## src/rtl/rf_write_arbiter.sv

```systemverilog
// Two-requester register-file write arbiter: each requester feeds its own FIFO, and the
// heads are drained one per cycle into a registered rf write port with alternating priority.
module rf_write_arbiter #(
  parameter int unsigned DW    = 16,
  parameter int unsigned DEPTH = 2
) (
  input  logic          clk,
  input  logic          reset,
  input  logic          a_valid,
  input  logic [1:0]    a_addr,
  input  logic [DW-1:0] a_data,
  output logic          a_ready,
  input  logic          b_valid,
  input  logic [1:0]    b_addr,
  input  logic [DW-1:0] b_data,
  output logic          b_ready,
  output logic          rf_write,
  output logic [1:0]    rf_addr,
  output logic [DW-1:0] rf_data,
  output logic [3:0]    pending
);

  localparam int unsigned PW = $clog2(DEPTH);

  typedef logic [PW-1:0] ptr_t;
  typedef logic [PW:0]   cnt_t;
  typedef enum logic {GntA, GntB} grant_e;

  logic [1:0]    a_addr_mem [DEPTH];
  logic [DW-1:0] a_data_mem [DEPTH];
  logic [1:0]    b_addr_mem [DEPTH];
  logic [DW-1:0] b_data_mem [DEPTH];

  ptr_t   a_wr_q, a_rd_q, b_wr_q, b_rd_q;
  cnt_t   a_cnt_q, b_cnt_q;
  grant_e last_grant_q;

  logic a_push, a_pop, b_push, b_pop;
  logic a_nonempty, b_nonempty;

  // Ready is derived from the registered count only, so a same-cycle pop never frees a slot.
  assign a_ready    = (a_cnt_q != cnt_t'(DEPTH));
  assign b_ready    = (b_cnt_q != cnt_t'(DEPTH));
  assign a_push     = a_valid && a_ready;
  assign b_push     = b_valid && b_ready;
  assign a_nonempty = (a_cnt_q != '0);
  assign b_nonempty = (b_cnt_q != '0);

  always_comb begin
    a_pop = 1'b0;
    b_pop = 1'b0;
    if (a_nonempty && b_nonempty) begin
      if (last_grant_q == GntB) a_pop = 1'b1;
      else                      b_pop = 1'b1;
    end else if (a_nonempty) begin
      a_pop = 1'b1;
    end else if (b_nonempty) begin
      b_pop = 1'b1;
    end
  end

  always_ff @(posedge clk) begin
    if (a_push) begin
      a_addr_mem[a_wr_q] <= a_addr;
      a_data_mem[a_wr_q] <= a_data;
    end
    if (b_push) begin
      b_addr_mem[b_wr_q] <= b_addr;
      b_data_mem[b_wr_q] <= b_data;
    end
  end

  always_ff @(posedge clk) begin
    if (reset) begin
      a_wr_q  <= '0;
      a_rd_q  <= '0;
      a_cnt_q <= '0;
      b_wr_q  <= '0;
      b_rd_q  <= '0;
      b_cnt_q <= '0;
    end else begin
      if (a_push) a_wr_q <= a_wr_q + ptr_t'(1);
      if (a_pop)  a_rd_q <= a_rd_q + ptr_t'(1);
      if (b_push) b_wr_q <= b_wr_q + ptr_t'(1);
      if (b_pop)  b_rd_q <= b_rd_q + ptr_t'(1);
      a_cnt_q <= a_cnt_q + cnt_t'(a_push) - cnt_t'(a_pop);
      b_cnt_q <= b_cnt_q + cnt_t'(b_push) - cnt_t'(b_pop);
    end
  end

  always_ff @(posedge clk) begin
    if (reset) begin
      rf_write     <= 1'b0;
      rf_addr      <= '0;
      rf_data      <= '0;
      last_grant_q <= GntB;
    end else begin
      rf_write <= a_pop || b_pop;
      if (a_pop) begin
        rf_addr      <= a_addr_mem[a_rd_q];
        rf_data      <= a_data_mem[a_rd_q];
        last_grant_q <= GntA;
      end else if (b_pop) begin
        rf_addr      <= b_addr_mem[b_rd_q];
        rf_data      <= b_data_mem[b_rd_q];
        last_grant_q <= GntB;
      end
    end
  end

  // A slot is live when its distance from the read pointer is below the occupancy count.
  ptr_t a_off, b_off, idx;

  always_comb begin
    pending = '0;
    a_off   = '0;
    b_off   = '0;
    idx     = '0;
    for (int unsigned j = 0; j < DEPTH; j++) begin
      idx   = ptr_t'(j);
      a_off = idx - a_rd_q;
      b_off = idx - b_rd_q;
      if (cnt_t'(a_off) < a_cnt_q) pending[a_addr_mem[idx]] = 1'b1;
      if (cnt_t'(b_off) < b_cnt_q) pending[b_addr_mem[idx]] = 1'b1;
    end
    if (rf_write) pending[rf_addr] = 1'b1;
  end

endmodule

```

## config.mk

```make
export PLATFORM = asap7
export DESIGN_NAME = rf_write_arbiter
export DESIGN_NICKNAME = d
export VERILOG_FILES = /design/src/rtl/rf_write_arbiter.sv
export SDC_FILE = /design/constraint.sdc
export NUM_CORES = 1
export LEC_CHECK = 0
export BUFFER_PORTS_ARGS = -buffer_cell BUFx4_ASAP7_75t_R
export CORE_ASPECT_RATIO = 0.6
export CORE_UTILIZATION = 63
export CORNER = WC
export CTS_CLUSTER_SIZE = 14
export DETAILED_ROUTE_END_ITERATION = 6
export PLACE_DENSITY = 0.95
export SYNTH_ARGS = -nofsm -noshare
export SYNTH_HDL_FRONTEND = slang
export SYNTH_SLANG_ARGS = --single-unit
```

## constraint.sdc

```tcl
# times in ps, capacitances in fF
create_clock -name clk -period 1070 [get_ports clk]
set_input_delay 107 -clock clk [delete_from_list [all_inputs] [get_ports clk]]
set_output_delay 107 -clock clk [all_outputs]
set_load 10 [all_outputs]
```

# Word level (Yosys, flattened, before mapping)

Memories as Yosys holds them, arrays and structs flattened. A register that Yosys moved wholly into a read port is not among the register bits.
Index checks and enable logic that the tools add are counted.

Register bits: 28
Latch bits: 0
Memory bits (writable): 72
Bits in read-only memories: 0
Output and inout port bits: 25
Word-level logic and storage cells: 98
Memories kept: 4

Add/subtract/negate cells: 12
Multipliers: 0
Div/mod/pow operators: 0
Magnitude comparators: 14
Eq/ne operators: 2
Shift operators: 0
Multiplexer cells: 40
Bitwise logic cells: 4
Reductions and logical operators: 12

Memories:

| memory     | words | bits a word | rd ports | clocked after Yosys merged registers in | wr ports | RTL line | RTL |
|---|---|---|---|---|---|---|---|
| a_data_mem | 2     | 16          | 1        | 1                                       | 1        | 30       | `logic [DW-1:0] a_data_mem [DEPTH];` |
| b_data_mem | 2     | 16          | 1        | 1                                       | 1        | 32       | `logic [DW-1:0] b_data_mem [DEPTH];` |
| a_addr_mem | 2     | 2           | 3        | 1                                       | 1        | 29       | `logic [1:0] a_addr_mem [DEPTH];` |
| b_addr_mem | 2     | 2           | 3        | 1                                       | 1        | 31       | `logic [1:0] b_addr_mem [DEPTH];` |

Operators by type and width:

| cell                                                                         | count |
|---|---|
| 16-bit two-way mux                                                           | 2 |
| 1-bit two-way mux                                                            | 26 |
| 4-bit two-way mux                                                            | 5 |
| 4-bit bitwise OR                                                             | 4 |
| 2-bit by 3-bit less-than comparator with 1-bit output, second input constant | 5 |
| 1-bit demux with 2-bit select                                                | 5 |
| 2-bit by 1-bit >= comparator with 1-bit output, second input constant        | 5 |
| 1-bit logical AND                                                            | 8 |
| 1-bit by 2-bit less-than comparator with 1-bit output                        | 4 |
| 2-bit nonzero test                                                           | 3 |
| 1-bit adder, second input constant                                           | 4 |
| 2-bit by 1-bit adder with 2-bit output                                       | 2 |
| 2-bit two-way mux                                                            | 2 |
| 2-bit inequality test, second input constant                                 | 2 |
| 1-bit subtractor, first input constant                                       | 4 |
| 2-bit by 1-bit subtractor with 2-bit output                                  | 2 |
| 1-bit logical OR                                                             | 1 |

# Depth between registers and ports, before layout

Gate-level depths: netlist of run 1.
An unclocked memory read counts as a cell.

Word-level depth: 14
Mapped depth: 9
Mapped depth without buffers: 6

# Worst setup path after synthesis of run 1

No wires, ideal clock.

Kind: flip-flop to output port
From: register rf_addr[0]
To: output port pending[3]
Arrival: 340.7 ps
Data required time: 963.0 ps
Path slack: 622.3 ps
Stages on the path, launching flop included: 5
Buffers on the path: 0
Cells stage by stage: DFFHQNx1 INVx1 AO32x1 NOR3x1 INVx1

Cells in the longest elaborated chain, start to end: 6

RTL lines:

| what                                                                                                                                          | RTL line | RTL |
|---|---|---|
| from (decl)                                                                                                                                   | 18       | `output logic [1:0] rf_addr,` |
| from (signal assigned)                                                                                                                        | 100      | `rf_addr <= a_addr_mem[a_rd_q];` |
| from (signal assigned)                                                                                                                        | 104      | `rf_addr <= b_addr_mem[b_rd_q];` |
| 2-bit by 3-bit less-than comparator with 1-bit output (implied by the code) or 2-bit by 1-bit >= comparator with 1-bit output (tied branches) | 126      | `if (rf_write) pending[rf_addr] = 1'b1;` |
| 1-bit logical AND (implied by the code)                                                                                                       | 126      |  |
| 1-bit two-way mux (implied by the code)                                                                                                       | 126      |  |
| 1-bit demux with 2-bit select (*)                                                                                                             | 126      |  |
| 4-bit bitwise OR (no source line) (*)                                                                                                         | --       |  |
| 4-bit two-way mux (*)                                                                                                                         | 126      |  |
| to (decl)                                                                                                                                     | 20       | `output logic [3:0] pending` |

Every way passes the cells marked *; elsewhere a longest branch is shown, timed or not.

# Worst setup path after layout of run 1

From: register a_cnt_q[0]
To: output port pending[1]

Cells in the longest elaborated chain, start to end: 10

RTL lines:

| what                                                  | RTL line | RTL |
|---|---|---|
| from (decl)                                           | 35       | `cnt_t a_cnt_q, b_cnt_q;` |
| from (signal assigned)                                | 86       | `a_cnt_q <= a_cnt_q + cnt_t'(a_push) - cnt_t'(a_pop);` |
| 1-bit by 2-bit less-than comparator with 1-bit output | 123      | `if (cnt_t'(a_off) < a_cnt_q) pending[a_addr_mem[idx]] = 1'b1;` |
| 4-bit two-way mux                                     | 123      |  |
| 4-bit bitwise OR (no source line)                     | --       |  |
| 4-bit two-way mux                                     | 124      | `if (cnt_t'(b_off) < b_cnt_q) pending[b_addr_mem[idx]] = 1'b1;` |
| 4-bit bitwise OR (no source line)                     | --       |  |
| 4-bit two-way mux (*)                                 | 123      |  |
| 4-bit bitwise OR (no source line)                     | --       |  |
| 4-bit two-way mux (*)                                 | 124      |  |
| 4-bit bitwise OR (no source line)                     | --       |  |
| 4-bit two-way mux (*)                                 | 126      |  |

Marks and branches as above.

==> metrics.md, run 1 <==
| Metric | Value |
|---|---|
| I/O pin count | `65` |
| Post-CTS Repair Setup Buffers | `0` |
| Slew margin rel. | `18.7%` |
| CTS max path bufs | `2` |
| Slowest-stage cell, CP | `DFFHQNx1` |
| Largest net degree at the start of global routing | `37` |
| Vias in the first global route | `4,182` |
| Nets | `617` |
| Syn_area_per_cell | `0.129 um2` |
| Worst Path Required | `963 ps` |
| R2R cell count | `6` |
| Fraction of layout cells with a size suffix above 1 | `32.5%` |
| Area Overhead vs Synth | `10.6%` |
| Lkg Pwr | `917 nW` |
| Synth warnings | `1` |
| Worst path max stage delay | `139 ps` |
| Crit-path leading delay family | `flip-flops` |
| Die width | `15.5 um` |
| Buffers on Ports | `64` |
| Gate Count Post-Synth | `533` |
| WP depth | `5` |
| ANT cells | `0` |
| Final setup fails | `0` |
| Sequential element share of the synthesized area | `43.1%` |
| Mapped Nets | `573` |
| Final Hold Viols | `0` |
| Mapped Area | `69.0 um2` |
| Die area | `157 um2` |
| Unrepaired setup endpoints after global routing | `no` |
| Most frequent cells in the layout | `DFFHQNx1, NAND2x1, BUFx4` |
| Worst skew pair latency | `98 ps` |
| GRT busiest layer | `M2` |
| CTS H-Tree Depth | `3` |
| Die Y | `10.1 um` |
| Site Rows | `29` |
| Tmin final | `589 ps` |
| WP buf/inv | `1` |
| Initial DRC Count | `93` |
| Clk pin slew, worst setup/hold paths | `46 ps` |
| M3 usage | `19.0%` |
| CP endpoint kind | `output port` |
| Antenna Violating Nets Remaining | `0` |
| WHS Path Cells | `2` |
| Setup TNS | `0 ps` |
| M4 Track Usage GR | `3.38%` |
| FF+latch count, synth | `102` |
| Most common cell after layout, fill and taps aside | `DFFHQNx1` |
| GRT Residual Overflow | `0` |
| Clk sink count | `102` |
| Via Count | `4,478` |
| VDD IR max | `1.92 mV` |
| Clk_skew | `8.03 ps` |
| Crit path kind | `reg -> out` |
| Ranking of synthesized cells by area | `DFFHQNx1, NAND2x1, OAI21x1, OA211x2, OA21x2` |
| Worst Slack Setup Final | `481 ps` |
| Worst EP arrival | `482 ps` |
| M2 usage | `21.9%` |
| HPWL after detailed placement | `880 um` |
| Post-CTS Resized | `0` |
| Drt pass-1 iters | `4` |
| Yosys top cell by area | `DFFHQNx1` |
| Total CTS buffers | `9` |
| DR vias/cell | `7.00` |
| Worst-Margin Slew | `260 ps` |
| Final WL | `1.19 mm` |
| Max FO, Critical Path | `9` |
| Global placement routability congestion | `0.558` |
| Post-route DRC | `0` |
| Hold_buf cts | `0` |
| Fin util | `72.5%` |
| Status | `complete, no violations` |
| CTS root buffer | `BUFx4` |
| GRT Total Usage | `9.63%` |
| Peak Freq | `1700 MHz` |
| Core area | `105 um2` |
| Initial core utilization | `65.6%` |
| PwrDens | `5790 mW/mm2` |
| Startpoint Class | `flop` |
| Max Transition Viols Final | `0` |
| First-pass GRT wire length | `1.95 mm` |
| Max_cap viols | `0` |
| Worst path cell trace | `OAI21x1 > AND2x2 > AO32x1 > OR4x1 > BUFx4` |
| CTS tree | `done` |
| Synth cell types | `30` |
| Wirelength per Cell | `1.86 um` |
| Filler Cell Count | `530` |
| Final Cycle Share | `55.0%` |
| Post-place setup slack | `595 ps` |
| Worst Hold Class | `in -> reg` |
| Yosys top cell area share | `43.1%` |
cell families after synthesis:
family | after synthesis | synth area share, %
AOI/OAI and AO/OA | 171 | 26.4
xor gates and xnor gates | 3 | 0.697
buffers and inverters | 107 | 10.3
DFF | 102 | 43.1
and+or+nand+nor | 150 | 19.6
flip-flops by register name, indices dropped and copies added (netlist names), named ones only:
signal        cells
a_addr_mem        4
a_cnt_q           2
a_data_mem       32
a_rd_q            1
a_wr_q            1
b_addr_mem        4
b_cnt_q           2
b_data_mem       32
b_rd_q            1
b_wr_q            1
last_grant_q      1
rf_addr           2
rf_data          16
rf_write          1
cell usage after synthesis (all sizes together):
master / n
OA211: 37
XNOR2: 3
NOR2: 40
NOR3: 2
OAI21: 42
AOI21: 4
OR3: 5
INV: 72
OR2: 2
OR4: 3
BUF: 35
OR5: 1
AO32: 5
AND3: 13
OA21: 36
DFFHQN: 102
AND2: 10
NAND2: 74
AO21: 47
final cells by class:
| class | count | area (um2) | share of cell area [%] |
|---|---|---|---|
| clock inverter | 2 | 0.146 | 0.191 |
| timing repair buffer | 68 | 6.82 | 8.94 |
| sequential | 102 | 29.8 | 39.0 |
| clock buffer | 14 | 2.42 | 3.17 |
| multi-input combinational | 324 | 32.2 | 42.2 |
| tap | 58 | 1.69 | 2.22 |
| inverter | 72 | 3.27 | 4.28 |
through the flow:
stage | cells | power [mW] | hold slack [ps] | cell area (um2)
2_1_floorplan | 533 | 0.350 | 74.0 | 69.0
3_3_place_gp | 624 | 0.376 | 76.0 | 73.7
3_5_place_dp | 624 | 0.380 | 77.2 | 73.7
4_1_cts | 640 | 0.443 | 47.6 | 76.3
5_1_grt | 640 | 0.456 | 42.0 | 76.3
6_report | 640 | 0.442 | 48.9 | 76.3
power breakdown:
group          total (mW)  switching, mW  internal, mW
clock network      0.0656         0.0290        0.0365
registers           0.179         0.0356         0.143
logic               0.197          0.107        0.0895
metal layers:
layer | wire length (um) | up-vias
M5 | 35 | 0
M2 | 479 | 2376
M4 | 108 | 45
M3 | 570 | 227
M1 | - | 1830
M6 | 0 | 0
M7 | 0 | -
worst paths after layout:
kind                                  start           endpoint  slack [ps]
worst min-delay path             b_data[12]  b_data_mem[0][12]          49
worst min register to register  rf_data[14]        rf_data[14]          77
worst max-delay path             a_cnt_q[0]         pending[1]         481
worst max register to register   b_cnt_q[1]  b_data_mem[1][13]         583
worst reg2reg max path, stage delays in order (launching register included):
cell	delay [ps]
DFFHQNx1	132
INVx3	25
AND2x4	39
OR3x1	77
BUFx2	105
NAND2x1	49
OA21x2	38
(Power assumes the default switching activity.)
==> run 2, diff against run 1 <==
--- a/config.mk
+++ b/config.mk
@@ -7,11 +7,11 @@
 export LEC_CHECK = 0
 export BUFFER_PORTS_ARGS = -buffer_cell BUFx4_ASAP7_75t_R
 export CORE_ASPECT_RATIO = 0.6
-export CORE_UTILIZATION = 63
+export CORE_UTILIZATION = 53
 export CORNER = WC
 export CTS_CLUSTER_SIZE = 14
 export DETAILED_ROUTE_END_ITERATION = 6
-export PLACE_DENSITY = 0.95
+export PLACE_DENSITY = 0.87
 export SYNTH_ARGS = -nofsm -noshare
 export SYNTH_HDL_FRONTEND = slang
 export SYNTH_SLANG_ARGS = --single-unit
==> constraint.sdc (replaced) <==
# times in ps, capacitances in fF
create_clock -name clk -period 480 [get_ports clk]
set_input_delay 48 -clock clk [delete_from_list [all_inputs] [get_ports clk]]
set_output_delay 48 -clock clk [all_outputs]
set_load 10 [all_outputs]
==> run 2 against run 1 <==
Effect of this change:
- die area up 16%
- power is 120% higher
- utilization fell by 9.6 points
- first-iteration DRC count up 17%
- critical endpoint unchanged
- clock skew decreased by 0.92 ps
- final cell count is 8.8% higher
- critical path type unchanged
==> metrics.md, run 2 (same netlist as run 1, synthesis figures left out) <==
| Metric | Value |
|---|---|
| Setup TNS | `0 ps` |
| Buffers on Ports | `64` |
| Post-route insts no fill | `696` |
| PwrDens | `12,000 mW/mm2` |
| Antenna Violating Nets Remaining | `0` |
| Startpoint Class | `flop` |
| CTS H-Tree Depth | `3` |
| Status | `complete, no violations` |
| Global placement routability congestion | `0.534` |
| Design Area, Final | `79.7 um2` |
| Unrepaired setup endpoints after global routing | `no` |
| CTS max path bufs | `2` |
| Area Overhead vs Synth | `15.5%` |
| GRT Total Usage | `8.74%` |
| Worst Path Required | `432 ps` |
| Wirelength per Cell | `1.80 um` |
| Seq. cell area | `29.8 um2` |
| Drt pass-1 iters | `4` |
| Top Registers | `a_data_mem: 32 flops, b_data_mem: 32 flops, rf_data: 16 flops` |
| HPWL after detailed placement | `888 um` |
| ANT cells | `0` |
| DR vias/cell | `6.78` |
| Most frequent cells in the layout | `DFFHQNx1, NAND2x1, BUFx4` |
| WL M4 | `127 um` |
| CP endpoint kind | `output port` |
| CTS root buffer | `BUFx4` |
| Area used by multi-input combinational logic | `32.2 um2` |
| I/O pin count | `65` |
| Initial core utilization | `54.4%` |
| Vias in the first global route | `4,637` |
| Fin util | `62.8%` |
| DP Area | `74.4 um2` |
| Max Transition Viols Final | `0` |
| Total CTS buffers | `9` |
| Max FO, Critical Path | `3` |
| Largest net degree at the start of global routing | `37` |
| Clk_skew | `7.11 ps` |
| Slew margin rel. | `21.7%` |
| Crit path kind | `reg -> out` |
| Final Cycle Share | `97.0%` |
| Tmin final | `465 ps` |
| Worst-Margin Slew | `250 ps` |
| Worst skew pair latency | `96 ps` |
| Die width | `16.7 um` |
| Total chip power | `0.958 mW` |
| Final WL | `1.25 mm` |
| Clk pin slew, worst setup/hold paths | `40 ps` |
| Fraction of layout cells with a size suffix above 1 | `38.3%` |
| CTS tree | `done` |
| Worst Hold Class | `in -> reg` |
| Initial DRC Count | `109` |
| Lkg Pwr | `964 nW` |
| Post-route DRC | `0` |
| Max_cap viols | `0` |
| Site Rows | `32` |
| Die area | `181 um2` |
| First-pass GRT wire length | `2.11 mm` |
| Final setup fails | `0` |
| Most common cell after layout, fill and taps aside | `DFFHQNx1` |
| Nets | `669` |
| DP Cell Count | `633` |
| Filler Cell Count | `610` |
| Final Hold Viols | `0` |
| VDD IR max | `4.77 mV` |
| GRT Residual Overflow | `0` |
| Worst EP arrival | `417 ps` |
| Via Count | `4,718` |
| M2 WL | `506 um` |
| Peak Freq | `2150 MHz` |
| Clk sink count | `102` |
| Core area | `127 um2` |
| Die Y | `10.8 um` |
| DR WL M3 | `584 um` |
==> run 2: repair_timing <==
action | in CTS | in global routing
setup buffers | 7 | 4
endpoints found under the hold margin | 78 | 1
gates resized for setup | 3 | 4
hold buffers | 37 | 1
endpoints found under the setup margin | 4 | 4
==> run 2: report_power, final <==
part	total [mW]	switching [mW]	internal, mW
clock network	0.104	0.0615	0.0423
logic	0.459	0.248	0.210
registers	0.395	0.0748	0.320
total	0.958	0.385	0.573
==> run 2: worst paths after layout <==
path,start,to,slack (ps),cells after the start
setup reg to reg,b_cnt_q[1],rf_data[12],24,6
setup / recovery,a_cnt_q[1],pending[1],15,5
hold / removal,a_valid,a_wr_q,6,3
hold reg to reg,rf_data[5],rf_data[5],77,1
==> run 2: layout make-up <==
class | instances | share of cell area (%)
clock buffer | 11 | 1.66
clock inverter | 3 | 0.274
inverter | 72 | 4.10
multi-input combinational | 324 | 40.4
sequential | 102 | 37.4
tap | 64 | 2.34
timing repair buffer | 120 | 13.9
==> run 2: per-layer routing <==
metal	vias to the layer above	global-route usage, %	share of wire [%]
M7	-	0	0
M6	0	0	0
M5	0	2.08	2.9
M4	36	3.28	10
M3	262	16.5	47
M2	2488	21.0	40
M1	1932	-	-
==> run 2: through the flow <==
step / hold slack (ps) / setup WS (ps)
2_1_floorplan: 56.8 / 91.3
3_3_place_gp: 76.7 / 49.9
3_5_place_dp: 77.4 / 39.5
4_1_cts: 1.06 / 5.30
5_1_grt: 1.51 / 3.06
6_report: 6.13 / 14.5
==> run 2: critical path: stages, from the launching register on <==
cell      delay [ps]
DFFHQNx1          97
OAI21x1           31
AND2x2            37
AO32x1            45
OR4x1             66
BUFx4f            45
==> run 3, diff against run 2 <==
--- a/config.mk
+++ b/config.mk
@@ -7,11 +7,12 @@
 export LEC_CHECK = 0
 export BUFFER_PORTS_ARGS = -buffer_cell BUFx4_ASAP7_75t_R
 export CORE_ASPECT_RATIO = 0.6
-export CORE_UTILIZATION = 53
+export CORE_UTILIZATION = 54
 export CORNER = WC
+export CTS_BUF_LIST = BUFx4_ASAP7_75t_R BUFx8_ASAP7_75t_R
 export CTS_CLUSTER_SIZE = 14
 export DETAILED_ROUTE_END_ITERATION = 6
-export PLACE_DENSITY = 0.87
+export PLACE_DENSITY = 0.88
 export SYNTH_ARGS = -nofsm -noshare
 export SYNTH_HDL_FRONTEND = slang
 export SYNTH_SLANG_ARGS = --single-unit
==> run 3 against run 2 <==
Effect of this change:
- fmax down 0.14%
- final cell count unchanged
- via count up 0.13%
- routed wire length down 0.72%
- power down 0.71%
- non-clock buffer count down 2
- sequential share of layout area up 0.096 points
- clock-buffer cell count down 1
- largest cell class unchanged
- highest routed layer unchanged
==> metrics.md, run 3 (same netlist as run 1, synthesis figures left out) <==
| Metric | Value |
|---|---|
| Status | `complete, no violations` |
| Wirelength per Cell | `1.79 um` |
| CTS H-Tree Depth | `3` |
| Worst EP arrival | `418 ps` |
| NetSw | `0.387 mW` |
| Top sig layer | `M5` |
| Worst skew pair latency | `97 ps` |
| Buffers on Ports | `64` |
| Clock power frac | `10.5%` |
| Most common cell after layout, fill and taps aside | `DFFHQNx1` |
| CTS max path bufs | `2` |
| Initial DRC Count | `115` |
| R2R cell count | `7` |
| Global placement routability congestion | `0.536` |
| Slowest-stage cell, CP | `DFFHQNx2` |
| DR WL M3 | `604 um` |
| GRT Total Usage | `8.98%` |
| Final WL | `1.25 mm` |
| Drt pass-1 iters | `3` |
| Final Cycle Share | `97.1%` |
| DR vias/cell | `6.79` |
| Total CTS buffers | `9` |
| Worst path max stage delay | `101 ps` |
| Lkg Pwr | `956 nW` |
| CP endpoint kind | `output port` |
| CTS tree | `done` |
| Largest net degree at the start of global routing | `37` |
| Combinational share of power | `47.8%` |
| Switching fraction of total power | `40.6%` |
| PwrDens | `12,000 mW/mm2` |
| Fraction of layout cells with a size suffix above 1 | `38.3%` |
| CTS root buffer | `BUFx4` |
| Die width | `16.6 um` |
| Final Hold Viols | `0` |
| Setup TNS | `0 ps` |
| Worst reg2reg path endpoint | `rf_data[10]` |
| Worst path cell trace | `BUFx3 > OAI21x1 > AND3x1 > NOR3x1 > INVx1 > BUFx4` |
| Top Registers | `a_data_mem: 32 flops, b_data_mem: 32 flops, rf_data: 16 flops` |
| Via Count | `4,724` |
| Max FO, Critical Path | `8` |
| Area Overhead vs Synth | `15.2%` |
| Clk sink count | `102` |
| Most frequent cells in the layout | `DFFHQNx1, NAND2x1, BUFx4` |
| Startpoint Class | `flop` |
| Hold_ws | `14.5 ps` |
| Die area | `179 um2` |
| Crit-path leading delay family | `buffers and inverters` |
| ANT cells | `0` |
| Unrepaired setup endpoints after global routing | `no` |
| HPWL after detailed placement | `911 um` |
| Antenna Violating Nets Remaining | `0` |
| Nets | `667` |
| Tmin final | `466 ps` |
| M2 WL | `485 um` |
| Int Power | `0.564 mW` |
| Slew margin rel. | `21.8%` |
| WP depth | `6` |
| WL M4 | `123 um` |
| WP buf/inv | `3` |
| Vias in the first global route | `4,772` |
| Crit path kind | `reg -> out` |
| Initial core utilization | `55.0%` |
| Clk_skew | `6.29 ps` |
| Filler Cell Count | `643` |
| Total chip power | `0.951 mW` |
| VDD IR max | `4.69 mV` |
| Max_cap viols | `0` |
| Max Transition Viols Final | `0` |
| Start of the worst register-to-register path | `b_cnt_q[0]` |
| I/O pin count | `65` |
| First-pass GRT wire length | `2.09 mm` |
| Site Rows | `32` |
| Sequential share of power | `41.7%` |
| Final setup fails | `0` |
| Die Y | `10.8 um` |
| Worst Path Required | `432 ps` |
| Worst Hold Class | `in -> reg` |
| CP startpoint | `a_cnt_q[0]` |
| GRT Residual Overflow | `0` |
| Reg2reg setup slack | `21 ps` |
| Post-route DRC | `0` |
| Core area | `126 um2` |
| Worst-Margin Slew | `250 ps` |
| Clk pin slew, worst setup/hold paths | `42 ps` |
| End of the critical path | `pending[3]` |
| Peak Freq | `2150 MHz` |
==> run 3: cell count changes in the layout (fill, tap and decap cells not counted) <==
cell,previous run,this run
INVx3,5,6
INVx4,1,2
BUFx4f,4,2
BUFx2,47,45
BUFx8,0,1
BUFx3,3,4
INVx2,1,2
BUFx10,2,0
BUFx4,70,71
==> run 3: how the worst min path moves through the flow <==
stage	startpoint	to	slack [ps]	cells after the start
floorplan	reset	last_grant_q	57	1
global placement	rf_data[11]	rf_data[11]	77	1
detailed placement	rf_data[5]	rf_data[5]	78	1
CTS	a_valid	a_wr_q	0.9	3
global route	reset	b_cnt_q[1]	8	3
finish	reset	b_cnt_q[1]	14	3
==> run 3: power by group through the flow <==
stage	registers, mW	clock network, mW	logic (mW)
2_1_floorplan	0.375	0	0.404
3_3_place_gp	0.407	0	0.433
3_5_place_dp	0.409	0	0.440
4_1_cts	0.397	0.101	0.454
5_1_grt	0.403	0.106	0.473
6_report	0.397	0.100	0.454
==> run 3: timing repair <==
item	CTS	global route
hold buffers	38	1
gates cloned	0	0
setup buffers	8	0
hold endpoints to repair	78	2
gates resized for setup	3	3
pin swaps	0	0
endpoints found under the setup margin	4	3
==> run 3: cell type report <==
class / count / area (um2) / area share (%)
clock buffers: 10 / 1.09 / 1.37
clock inverters: 6 / 0.437 / 0.550
inverters: 72 / 3.27 / 4.11
multi-input cells: 324 / 32.2 / 40.5
flip-flops and latches: 102 / 29.8 / 37.5
well taps: 64 / 1.87 / 2.35
repair buffers: 118 / 10.9 / 13.7
==> run 3: through the flow <==
stage	area (um2)	instances	utilization, %	worst slack [ps]
floorplan	69.0	533	-	91.3
global placement	74.4	633	59.3	58.8
detailed placement	74.4	633	59.3	52.8
CTS	79.4	695	63.3	6.94
global route	79.5	696	63.4	0.294
finish	79.5	696	63.4	13.9
==> run 3: worst register-to-register path: stages (launching register included) <==
cell and delay, ps:
DFFHQNx2 109, BUFx3 42, BUFx3 29, NAND2x1 32
AO21x1 111, OA211x2 76, OAI21x1 20, OAI21x1 18
==> run 3: per-layer routing <==
metal	GRT usage, %	vias up
M5	2.14	0
M7	0	-
M4	3.13	43
M3	18.3	251
M2	20.1	2500
M6	0	0
M1	-	1930
